==> src/rtl/ast_pkg.sv <==
// ast_pkg: shared types, defaults and helpers for the Avalon-ST symbol adapters.
//   ser_state_e  : serializer state (IDLE = holding register empty, SHIFT = beat in flight)
//   sym_count()  : number of symbols to emit from a beat, with empty clamped
//   sym_select() : pick symbol idx out of a beat, MSB-first or LSB-first
package ast_pkg;

   localparam int unsigned DEF_DATABITS_PER_SYMBOL = 8;
   localparam int unsigned DEF_SYMBOLS_PER_BEAT    = 4;
   localparam int unsigned DEF_WIDTH   = DEF_DATABITS_PER_SYMBOL * DEF_SYMBOLS_PER_BEAT;
   localparam int unsigned DEF_EMPTY_W = (DEF_SYMBOLS_PER_BEAT > 2) ? $clog2(DEF_SYMBOLS_PER_BEAT) : 1;

   // Upper bounds for the width-generic helper functions.
   localparam int unsigned MAX_SYMBOLS_PER_BEAT = 16;
   localparam int unsigned MAX_DATABITS         = 64;
   localparam int unsigned MAX_WIDTH            = MAX_SYMBOLS_PER_BEAT * MAX_DATABITS;

   typedef enum logic {S_IDLE, S_SHIFT} ser_state_e;

   // Symbols carried by a beat. An oversized empty still leaves one symbol.
   function automatic int unsigned sym_count(input logic eop, input int unsigned empty,
                                             input int unsigned spb);
      int unsigned e;
      if (!eop) return spb;
      e = (empty >= spb) ? spb - 1 : empty;
      return spb - e;
   endfunction

   // Symbol idx of beat; idx 0 is the MSB symbol when msb_first=1.
   function automatic logic [MAX_DATABITS-1:0] sym_select(input logic [MAX_WIDTH-1:0] beat,
                                                         input int unsigned idx,
                                                         input int unsigned spb,
                                                         input int unsigned dbps,
                                                         input logic msb_first);
      int unsigned pos;
      pos = msb_first ? (spb - 1 - idx) : idx;
      return MAX_DATABITS'(beat >> (pos * dbps));
   endfunction

endpackage

==> src/rtl/ast_symbol_mux.sv <==
// ast_symbol_mux: combinational indexed symbol select with order control.
//   beat_i : SPB*DBPS-bit beat
//   idx_i  : symbol index 0..SPB-1 in emission order
//   sym_o  : selected DBPS-bit symbol
module ast_symbol_mux
   import ast_pkg::*;
#(
   parameter int unsigned DBPS      = DEF_DATABITS_PER_SYMBOL,
   parameter int unsigned SPB       = DEF_SYMBOLS_PER_BEAT,
   parameter bit          MSB_FIRST = 1'b1,
   parameter int unsigned IDX_W     = $clog2(SPB)
) (
   input  logic [SPB*DBPS-1:0] beat_i,
   input  logic [IDX_W-1:0]    idx_i,
   output logic [DBPS-1:0]     sym_o
);

   logic [MAX_DATABITS-1:0] sel;

   always_comb begin
      sel   = sym_select(MAX_WIDTH'(beat_i), 32'(idx_i), SPB, DBPS, MSB_FIRST);
      sym_o = DBPS'(sel);
   end

endmodule

==> src/rtl/ast_beat_serializer.sv <==
// ast_beat_serializer: Avalon-ST beat-to-symbol width adapter.
//   clk_i, rst_i        : clock, synchronous active-high reset
//   snk_*               : multi-symbol beat sink (data, valid, ready, sop, eop, empty)
//   src_*               : single-symbol source (data, valid, ready, sop, eop), readyLatency 0
// One beat is held and shifted out one symbol per clock; a new beat is taken on the
// cycle the last symbol is consumed, so back-to-back beats have no bubble.
module ast_beat_serializer
   import ast_pkg::*;
#(
   parameter int unsigned DATABITS_PER_SYMBOL             = 8,
   parameter int unsigned SYMBOLS_PER_BEAT                = 4,
   parameter bit          FIRST_SYMBOL_IN_HIGH_ORDER_BITS = 1'b1,
   parameter int unsigned WIDTH   = SYMBOLS_PER_BEAT * DATABITS_PER_SYMBOL,
   parameter int unsigned EMPTY_W = (SYMBOLS_PER_BEAT > 2) ? $clog2(SYMBOLS_PER_BEAT) : 1
) (
   input  logic                           clk_i,
   input  logic                           rst_i,
   input  logic [WIDTH-1:0]               snk_data_i,
   input  logic                           snk_valid_i,
   output logic                           snk_ready_o,
   input  logic                           snk_sop_i,
   input  logic                           snk_eop_i,
   input  logic [EMPTY_W-1:0]             snk_empty_i,
   output logic [DATABITS_PER_SYMBOL-1:0] src_data_o,
   output logic                           src_valid_o,
   input  logic                           src_ready_i,
   output logic                           src_sop_o,
   output logic                           src_eop_o
);

   localparam int unsigned IDX_W = $clog2(SYMBOLS_PER_BEAT);
   localparam int unsigned CNT_W = $clog2(SYMBOLS_PER_BEAT + 1);

   ser_state_e        state_q, state_d;
   logic [WIDTH-1:0]  beat_q, beat_d;
   logic              sop_q, sop_d;
   logic              eop_q, eop_d;
   logic [CNT_W-1:0]  cnt_q, cnt_d;
   logic [IDX_W-1:0]  idx_q, idx_d;

   logic last, accept, out_hs;

   assign last   = (state_q == S_SHIFT) && (CNT_W'(idx_q) == cnt_q - CNT_W'(1));
   // Ready is a function of state and src_ready_i only, never of snk_valid_i.
   assign snk_ready_o = !rst_i && ((state_q == S_IDLE) || (last && src_ready_i));
   assign accept      = snk_valid_i && snk_ready_o;
   assign src_valid_o = (state_q == S_SHIFT);
   assign out_hs      = src_valid_o && src_ready_i;
   assign src_sop_o   = src_valid_o && sop_q && (idx_q == '0);
   assign src_eop_o   = src_valid_o && eop_q && last;

   always_comb begin
      state_d = state_q;
      beat_d  = beat_q;
      sop_d   = sop_q;
      eop_d   = eop_q;
      cnt_d   = cnt_q;
      idx_d   = idx_q;
      if (accept) begin
         // Covers both the idle load and the reload on the final symbol.
         state_d = S_SHIFT;
         beat_d  = snk_data_i;
         sop_d   = snk_sop_i;
         eop_d   = snk_eop_i;
         cnt_d   = CNT_W'(sym_count(snk_eop_i, 32'(snk_empty_i), SYMBOLS_PER_BEAT));
         idx_d   = '0;
      end else if (out_hs) begin
         if (last) begin
            state_d = S_IDLE;
         end else begin
            idx_d = idx_q + IDX_W'(1);
         end
      end
   end

   always_ff @(posedge clk_i) begin
      if (rst_i) begin
         state_q <= S_IDLE;
         beat_q  <= '0;
         sop_q   <= 1'b0;
         eop_q   <= 1'b0;
         cnt_q   <= '0;
         idx_q   <= '0;
      end else begin
         state_q <= state_d;
         beat_q  <= beat_d;
         sop_q   <= sop_d;
         eop_q   <= eop_d;
         cnt_q   <= cnt_d;
         idx_q   <= idx_d;
      end
   end

   ast_symbol_mux #(
      .DBPS      (DATABITS_PER_SYMBOL),
      .SPB       (SYMBOLS_PER_BEAT),
      .MSB_FIRST (FIRST_SYMBOL_IN_HIGH_ORDER_BITS),
      .IDX_W     (IDX_W)
   ) u_mux (
      .beat_i (beat_q),
      .idx_i  (idx_q),
      .sym_o  (src_data_o)
   );

endmodule
==> config.mk <==
export PLATFORM = ihp-sg13g2
export DESIGN_NAME = ast_beat_serializer
export DESIGN_NICKNAME = d
export VERILOG_FILES = /design/src/rtl/ast_pkg.sv /design/src/rtl/ast_symbol_mux.sv /design/src/rtl/ast_beat_serializer.sv
export SDC_FILE = /design/constraint.sdc
export NUM_CORES = 1
export LEC_CHECK = 0
export ABC_AREA = 1
export BUFFER_PORTS_ARGS = -buffer_cell sg13g2_buf_2
export CAP_MARGIN = 10
export CORE_ASPECT_RATIO = 0.7
export CORE_UTILIZATION = 54
export CTS_CLUSTER_SIZE = 7
export DETAILED_ROUTE_END_ITERATION = 8
export HOLD_SLACK_MARGIN = 0.05
export MAX_ROUTING_LAYER = Metal4
export PLACE_DENSITY = 0.81
export SYNTH_ARGS = -nofsm -noshare
export SYNTH_HDL_FRONTEND = slang
export SYNTH_SLANG_ARGS = --single-unit
==> constraint.sdc <==
create_clock -name clk_i -period 2.1 [get_ports clk_i]
set_clock_uncertainty 0.2 [all_clocks]
set_input_delay 0.315 -clock clk_i [delete_from_list [all_inputs] [get_ports clk_i]]
set_output_delay 0.315 -clock clk_i [all_outputs]
set_load 0.02 [all_outputs]
==> impl_results.md, run 1 <==
* DRC at 0
* Total Power at 1.572 mW
* H-tree depth at 3
* Fin. Hold Viols at 0
* Vias at 1,853
* Die outline width at 133.3 um
* Total CTS buffers at 9
* CTS sink cnt at 40
* Compound-Gate Fraction of Synth Area at 10.68%
* # Taps at 0
* Synthesized netlist cell count at 250
* Die height at 103.8 um
* Fin worst setup slack at 186.7 ps
* Synth cell types at 23
* First-pass GRT wire length at 11,550 um
* Full die area at 13,840 sq um
* Port-buffer cells at 51
* Nets at 410
* Number of global-route vias before repair at 1,910
* Measured slew at the worst slew-check pin at 358.2 ps
* HPWL after detailed placement at 5527 um
* Startpoint class of the critical path: register
* Cell Area, Synth at 3652 sq um
* CTS root buf: buf_4
* DRT iter0 DRCs at 105
* Period utilization at 91.11%
* Vias per cell at 5.035
* Post-synthesis sequential element count at 40
* Total grt overflow at 0
* CTS clk-pin slew, worst paths at 40 ps
* Fill count at 326
* Leakage power at 117.5 nW
* Worst IR drop on VDD at 2.275 mV
* Mux cell area share after synthesis at 0%
* Synth warn at 1
* CP Class: reg2out
* CTS Buffer Depth at 2
* DR pass1 iterations at 4
* Cell Pwr Density at 331.5 nW/um^2
* Initial antenna violation count at 0
* Fin util at 75.35%
* Crit path DAT at 1400 ps
* Pins over their fanout limit at 0
* Routed len/inst at 19.81 um
* Hold Crit Class: in2reg
* Hold slack at 62.54 ps
* Later-pin clock latency in the skew report at 230 ps
* Core Box Area at 6292 sq um
* Placed Cells at 345
* Initial Util at 58.04%
* # Max-Cap Violations at 0
* FMAX at 522.7 MHz
* Fin area at 4741 sq um
* Syn Area/Cell at 14.61 sq um
* Setup_tns at 0 ps
* Placed cell area at 4382 sq um
* Pre-CTS WS at 405.5 ps
* Diode count at 0
* DRT Wirelength at 7291 um
* RSZ-0062 raised after global routing: false
* Largest family of logic cells by synthesized area: simple AND/OR/NAND/NOR gates
* Most frequent cells in the layout: nand2_1 (65), buf_2 (51), inv_1 (40), dfrbpq_1 (40), tiehi (40)
* DRT antenna net count at 0
* WP data required at 1580 ps
* Worst-path maximum fanout at 8
* Largest net degree at the start of global routing at 9
* Share of layout cells above drive strength 1 at 17.93%
* Status: complete, no violations
* Worst slew margin at 85.72%
* CP endpoint kind: output pin
* Final-report setup violation count at 0
* I/O pin total at 52
* Routability-driven placement congestion ratio at 0.6323
* Simple-gate share of the synthesized area at 25.09%
* GRT Total Usage at 10.48%
* CTS tree: done
* Max Slew Vio Count at 0
* Register area share after synthesis at 53.65%
* Area Growth Syn to Fin at 29.81%
* Xor/xnor share of the synthesized area at 0.3974%
* Min Tclk post-route at 1913 ps
* FP Rows at 17
* Most common cell after layout, fill and taps aside: nand2_1
* Layout Cells excl Fill at 368
## critical path: stages (launching register included)
cell	delay (ps)
dfrbpq_1	240
buf_1	180
inv_1	150
nor2_1	320
nand2_1	110
nand3_1	70
buf_2	110
## registers in the layout (all words and copies together) (netlist names)
signal       count
beat_q          32
cnt_q            3
eop_q            1
idx_q            2
sop_q            1
src_valid_o      1
## worst paths after layout
path / startpoint / to / slack, ps / cells past startpoint
setup / recovery: idx_q[0] / src_data_o[1] / 190 / 6
hold reg to reg: beat_q[15] / beat_q[15] / 90 / 2
setup reg to reg: idx_q[1] / beat_q[19] / 360 / 12
hold / removal: snk_sop_i / sop_q / 60 / 3
## final cells by class
cell class | instances | area (sq um) | area share (%)
Clock buffer | 9 | 130.6 | 2.755
Inverter | 42 | 232.2 | 4.899
Timing Repair Buffer | 81 | 807.4 | 17.03
Sequential cell | 40 | 1960 | 41.33
Multi-Input combinational cell | 156 | 1321 | 27.86
Tie cell | 40 | 290.3 | 6.123
## report_power, final
group          switching, mW  total [mW]  internal [mW]
sequential            0.0174        1.10           1.08
combinational         0.0778       0.150         0.0718
clock                  0.163       0.320          0.157
## Yosys cell counts
cell type	n	area share, %
dfrbpq_1	40	54
tiehi	1	0.20
xnor2_1	1	0.40
buf_4	2	0.79
nand3_1	20	5.0
a21oi_2	1	0.40
nor2_2	1	0.30
buf_1	4	0.79
o21ai_1	37	9.2
buf_2	3	0.75
a21o_1	1	0.35
nand4_1	1	0.30
inv_2	2	0.40
and3_1	1	0.35
nor2_1	3	0.60
inv_1	40	6.0
nand2b_1	17	4.2
buf_8	2	1.3
nand3b_1	1	0.35
nand2_2	2	0.60
nand2_1	65	13
nor2b_1	2	0.50
a21oi_1	3	0.75
## cells by family after synthesis
group                  count (synthesis)
AND/OR/NAND/NOR                      113
buffers and inverters                 53
AO/OA/AOI/OAI                         42
flip-flops                            40
XOR/XNOR                               1
other                                  1
## metal layers
metal	vias to the layer above	GRT usage, %	wire, um
Metal5	-	-	0
Metal1	1009	-	-
Metal4	0	0	294
Metal3	54	12.06	3027
Metal2	790	18.86	3969
## timing repair
action,CTS,global route
hold buffers,3,11
resized for setup,0,0
endpoints found under the hold margin,3,11
setup buffers,0,0
Power figures use the tool's default switching activity.
==> inputs of run 2 (changes only) <==
--- a/config.mk
+++ b/config.mk
@@ -7,7 +7,7 @@
 export LEC_CHECK = 0
 export ABC_AREA = 1
 export BUFFER_PORTS_ARGS = -buffer_cell sg13g2_buf_2
-export CAP_MARGIN = 10
+export CAP_MARGIN = 0
 export CORE_ASPECT_RATIO = 0.7
 export CORE_UTILIZATION = 54
 export CTS_CLUSTER_SIZE = 7
@@ -15,6 +15,7 @@
 export HOLD_SLACK_MARGIN = 0.05
 export MAX_ROUTING_LAYER = Metal4
 export PLACE_DENSITY = 0.81
+export RECOVER_POWER = 100
 export SYNTH_ARGS = -nofsm -noshare
 export SYNTH_HDL_FRONTEND = slang
 export SYNTH_SLANG_ARGS = --single-unit
==> run 2 against run 1 <==
  * Fmax down 1.9%
  * Global-route usage unchanged
  * Combinational power about the same
  * First-iteration DRC count up 8.6%
  * Critical path type unchanged
  * Critical endpoint is now src_data_o[0]
==> impl_results.md, run 2 (synthesized netlist as in run 1, its figures left out) <==
* CTS clk-pin slew, worst paths at 40 ps
* Most common cell after layout, fill and taps aside: nand2_1
* Vias per cell at 5.065
* Worst slew margin at 85.06%
* Pre-CTS WS at 405.5 ps
* WP data required at 1580 ps
* Max Slew Vio Count at 0
* Later-pin clock latency in the skew report at 230 ps
* Fin util at 74.97%
* Most frequent cells in the layout: nand2_1 (66), buf_2 (44), inv_1 (41), dfrbpq_1 (40), tiehi (40)
* Hold path start: snk_sop_i
* WHS Path Cells at 3
* CTS root buf: buf_4
* Nets at 410
* Routability-driven placement congestion ratio at 0.6323
* FP Rows at 17
* Worst path cell trace: buf_1 -> inv_1 -> nor2_1 -> nand2_1 -> nand3_1 -> buf_1
* Reg2reg setup slack at 160 ps
* DRT iter0 DRCs at 114
* HPWL after detailed placement at 5527 um
* Vias at 1,864
* Hold slack at 62.27 ps
* Total grt overflow at 0
* CP endpoint kind: output pin
* I/O pin total at 52
* Critical path origin: idx_q[0]
* Die outline width at 133.3 um
* Hold EP: sop_q
* Cell Pwr Density at 332.5 nW/um^2
* DRC at 0
* DR WL Metal4 at 344 um
* Status: complete, no violations
* FMAX at 512.6 MHz
* Fin worst setup slack at 149.1 ps
* Final-report setup violation count at 0
* Min Tclk post-route at 1951 ps
* Number of global-route vias before repair at 1,910
* Full die area at 13,840 sq um
* R2R Path Start: idx_q[1]
* CTS-repair resized insts at 0
* Diode count at 0
* # Taps at 0
* R2r endpoint: beat_q[19]
* Top reg by flops: beat_q
* Crit path DAT at 1440 ps
* CTS Buffer Depth at 2
* Period utilization at 92.90%
* Fin. Hold Viols at 0
* Slowest stage delay, CP at 330 ps
* Metal2 Routed Length at 3905 um
* Largest net degree at the start of global routing at 9
* DRT Wirelength at 7271 um
* DR pass1 iterations at 4
* Metal3 wire length at 3020 um
* GRT Total Usage at 10.48%
* Total CTS buffers at 9
* Die height at 103.8 um
* Area Growth Syn to Fin at 29.16%
* Placed Cells at 345
* Hold Crit Class: in2reg
* Port-buffer cells at 51
* Pins over their fanout limit at 0
* Measured slew at the worst slew-check pin at 374.6 ps
* Setup_tns at 0 ps
* Startpoint class of the critical path: register
* Leakage power at 117.1 nW
* Core Box Area at 6292 sq um
* DRT antenna net count at 0
* Reg2reg path depth at 12
* Layout Cells excl Fill at 368
* # Max-Cap Violations at 0
* Initial antenna violation count at 0
* First-pass GRT wire length at 11,550 um
* Cell family with most CP delay: simple AND/OR/NAND/NOR gates
* Initial Util at 58.04%
* H-tree depth at 3
* Buffers and inverters on the worst path at 3
* Largest regs: beat_q: 32 flops, cnt_q: 3 flops, idx_q: 2 flops
* Share of layout cells above drive strength 1 at 15.22%
* CP max stage cell: nor2_1
* CTS sink cnt at 40
* Worst-path maximum fanout at 8
* CP Class: reg2out
* Worst path most repeated cell: buf_1
* Largest register FFs at 32
* Routed len/inst at 19.76 um
* Worst IR drop on VDD at 2.275 mV
* CTS tree: done
-- run 2: cell count changes in the layout (fill, tap and decap cells not counted) --
cell | before | now
a21oi_1 | 3 | 4
a21oi_2 | 1 | 0
buf_1 | 16 | 23
buf_2 | 51 | 44
inv_1 | 40 | 41
inv_2 | 2 | 1
nand2_1 | 65 | 66
nand2_2 | 2 | 1
-- run 2: how the worst max path moves through the flow --
stage / cells past startpoint / end
after detailed placement: 12 / beat_q[14]
after global routing: 12 / beat_q[19]
after floorplan: 6 / src_data_o[1]
after CTS: 6 / src_data_o[0]
after global placement: 12 / beat_q[11]
final: 6 / src_data_o[0]
-- run 2: metal layers --
layer | track usage [%] | share of wire [%]
Metal4 | 0 | 4.7
Metal5 | - | 0
Metal2 | 18.86 | 54
Metal3 | 12.06 | 42
-- run 2: final cells by class --
cell class,instances,area [sq um]
Timing Repair Buffer,81,794.7
Multi-Input combinational cell,156,1312
Clock buffer,9,130.6
Fill cell,333,1575
Inverter,42,230.4
Tie cell,40,290.3
Sequential cell,40,1960
-- run 2: worst reg2reg max path: stages, from the launching register on --
cell,delay (ps)
dfrbpq_1,240
inv_1,80
nand2_1,60
nand2_1,50
nand2_1,40
nand2_1,70
nand3_1,80
nand2_1,120
a21oi_1,310
buf_1,230
buf_1,180
nand2_1,90
o21ai_1,50
-- run 2: metrics by stage --
stage | area, sq um | power [mW]
CTS | 4561 | 1.565
floorplan | 3935 | 1.192
global placement | 4382 | 1.241
finish | 4717 | 1.568
detailed placement | 4382 | 1.245
global route | 4717 | 1.632
-- run 2: report_power, final --
group | total (mW) | internal, mW | switching, mW
clock network | 0.319 | 0.157 | 0.162
logic | 0.147 | 0.0701 | 0.0770
registers | 1.10 | 1.08 | 0.0174
total | 1.57 | 1.31 | 0.257
-- run 2: what timing repair did --
item                       CTS  global route
hold endpoints to repair     3            11
setup endpoints to repair    0             0
hold buffers                 3            11
setup buffers                0             0
==> inputs of run 3 (changes only) <==
--- a/config.mk
+++ b/config.mk
@@ -6,15 +6,15 @@
 export NUM_CORES = 1
 export LEC_CHECK = 0
 export ABC_AREA = 1
-export BUFFER_PORTS_ARGS = -buffer_cell sg13g2_buf_2
 export CAP_MARGIN = 0
 export CORE_ASPECT_RATIO = 0.7
 export CORE_UTILIZATION = 54
 export CTS_CLUSTER_SIZE = 7
 export DETAILED_ROUTE_END_ITERATION = 8
+export DONT_BUFFER_PORTS = 1
 export HOLD_SLACK_MARGIN = 0.05
 export MAX_ROUTING_LAYER = Metal4
-export PLACE_DENSITY = 0.81
+export PLACE_DENSITY = 0.72
 export RECOVER_POWER = 100
 export SYNTH_ARGS = -nofsm -noshare
 export SYNTH_HDL_FRONTEND = slang
==> run 3 against run 2 <==
  * Global-route usage grew 0.58 points
  * Fmax up 5.9%
  * Sequential share of layout area up 0.45 points
  * Hold slack gained 21 ps
  * Combinational power barely moved
  * Power about the same
  * Core utilization is 0.81 points lower
  * Largest cell class unchanged
  * Largest power group unchanged
==> impl_results.md, run 3 (synthesized netlist as in run 1, its figures left out) <==
* Status: complete, no violations
* Diode count at 0
* Largest regs: beat_q: 32 flops, cnt_q: 3 flops, idx_q: 2 flops
* Buffers and inverters on the worst path at 3
* Worst path most repeated cell: nand2_1
* CP Class: reg2reg
* Full die area at 13,840 sq um
* Later-pin clock latency in the skew report at 220 ps
* I/O pin total at 52
* Clock network power share at 20.5%
* Pins over their fanout limit at 0
* Most common cell after layout, fill and taps aside: nand2_1
* DRT iter0 DRCs at 93
* Pre-CTS WS at 380.1 ps
* # Taps at 0
* CTS root buf: buf_4
* Combinational Power Share at 9.3%
* Startpoint class of the critical path: register
* CTS Buffer Depth at 2
* R2R Path Start: idx_q[1]
* Largest register FFs at 32
* Worst IR drop on VDD at 2.301 mV
* Vias per cell at 5.202
* GRT Total Usage at 11.05%
* CP endpoint kind: register
* Routed len/inst at 21.87 um
* FMAX at 542.6 MHz
* Worst path cell trace: inv_1 -> nand2_1 -> nand2_1 -> nand2_1 -> nand2_1 -> nand3_1 -> nand2_1 -> a21oi_1 -> buf_1 -> buf_1 -> nand2_1 -> o21ai_1
* Die height at 103.8 um
* Most frequent cells in the layout: nand2_1 (66), inv_1 (41), dfrbpq_1 (40), tiehi (40), dlygate4sd3_1 (38)
* Cell Pwr Density at 336.4 nW/um^2
* WHS Path Cells at 3
* Nets at 384
* R2r endpoint: beat_q[17]
* Layout Cells excl Fill at 342
* Area Growth Syn to Fin at 27.77%
* Total CTS buffers at 9
* Port-buffer cells at 0
* Total Power at 1.570 mW
* Final-report setup violation count at 0
* Share of layout cells above drive strength 1 at 3.509%
* Initial Util at 58.04%
* Reg2reg path depth at 12
* Worst-path maximum fanout at 8
* Placed Cells at 295
* CTS clk-pin slew, worst paths at 40 ps
* Area of the multi-input gates at 1312 sq um
* CP max stage cell: a21oi_1
* Sequential share of power at 70.2%
* Largest net degree at the start of global routing at 9
* Max Slew Vio Count at 0
* H-tree depth at 3
* Min Tclk post-route at 1843 ps
* Period utilization at 87.76%
* Setup_tns at 0 ps
* NetSw at 0.2569 mW
* DR pass1 iterations at 4
* RSZ-0062 raised after global routing: false
* Fin area at 4667 sq um
* Fill count at 294
* Pint at 1.313 mW
* DRT Wirelength at 7480 um
* Hold path start: snk_eop_i
* Crit path DAT at 1730 ps
* CTS-repair resized insts at 0
* DRT antenna net count at 0
* Hold Crit Class: in2reg
* Worst slew margin at 85.62%
* Routability-driven placement congestion ratio at 0.6193
* Initial antenna violation count at 0
* WP data required at 1980 ps
* HPWL after detailed placement at 5619 um
* Total grt overflow at 0
* Placed cell area at 3926 sq um
* Fin worst setup slack at 257.0 ps
* Vias at 1,779
* Slowest stage delay, CP at 250 ps
* First-pass GRT wire length at 11,860 um
* CTS tree: done
* Leakage power at 129.1 nW
* Number of global-route vias before repair at 1,815
* FF+latch area at 1960 sq um
* # Max-Cap Violations at 0
* Sw frac at 16.37%
* Core Box Area at 6292 sq um
* Die outline width at 133.3 um
* Measured slew at the worst slew-check pin at 360.5 ps
* Fin. Hold Viols at 0
* Cell family with most CP delay: buffers and inverters
* Top reg by flops: beat_q
* DRC at 0
* Hold EP: cnt_q[1]
* Reg2reg setup slack at 260 ps
* CTS sink cnt at 40
* FP Rows at 17
## run 3: cell count changes in the layout (fill, tap and decap cells not counted), sizes merged
cell,change
buf,-50
dlygate4sd3,+24
## run 3: layout make-up
| cell class | count | area share [%] |
|---|---|---|
| timing repair buffer | 55 | 15.94 |
| clock buffer | 9 | 2.799 |
| inverter | 42 | 4.938 |
| tie | 40 | 6.221 |
| sequential | 40 | 41.99 |
| multi-input combinational | 156 | 28.11 |
## run 3: how the worst max path moves through the flow
stage                        start       endpoint  slack [ps]  depth (start not counted)
final                     idx_q[1]     beat_q[17]         260                         12
after global routing      idx_q[1]     beat_q[17]          60                         12
after CTS                 idx_q[0]  src_data_o[3]         240                          5
after detailed placement  idx_q[1]     beat_q[17]         380                          9
after global placement    idx_q[1]     beat_q[16]         400                          9
after floorplan           idx_q[0]  src_data_o[1]         680                          6
## run 3: timing repair
| action | in CTS | in global routing |
|---|---|---|
| setup buffers | 0 | 0 |
| hold buffers | 37 | 1 |
| hold endpoints to repair | 38 | 1 |
## run 3: through the flow
| stage | hold WS [ps] | utilization (%) |
|---|---|---|
| floorplan | 65.18 | - |
| global placement | 79.85 | 62.40 |
| detailed placement | 82.21 | 62.40 |
| CTS | 52.28 | 74.08 |
| global route | 77.29 | 74.16 |
| finish | 83.58 | 74.16 |
## run 3: worst register-to-register path, stage delays in order (launching register included)
cell	delay, ps
dfrbpq_1	230
inv_1	80
nand2_1	60
nand2_1	50
nand2_1	40
nand2_1	60
nand3_1	60
nand2_1	110
a21oi_1	250
buf_1	210
buf_1	190
nand2_1	100
o21ai_1	70
## run 3: power groups by stage
| stage | Combinational, mW | Sequential, mW | Clock, mW |
|---|---|---|---|
| after global placement | 0.0976 | 1.11 | 0 |
| after detailed placement | 0.100 | 1.11 | 0 |
| after CTS | 0.144 | 1.10 | 0.323 |
| final | 0.146 | 1.10 | 0.321 |
| after floorplan | 0.0837 | 1.11 | 0 |
| after global routing | 0.162 | 1.11 | 0.358 |
## run 3: per-layer routing
layer	up-vias	wire length [um]	GRT usage, %
Metal4	0	200	0
Metal5	-	0	-
Metal2	787	3951	20.23
Metal3	39	3328	12.47
Metal1	953	-	-
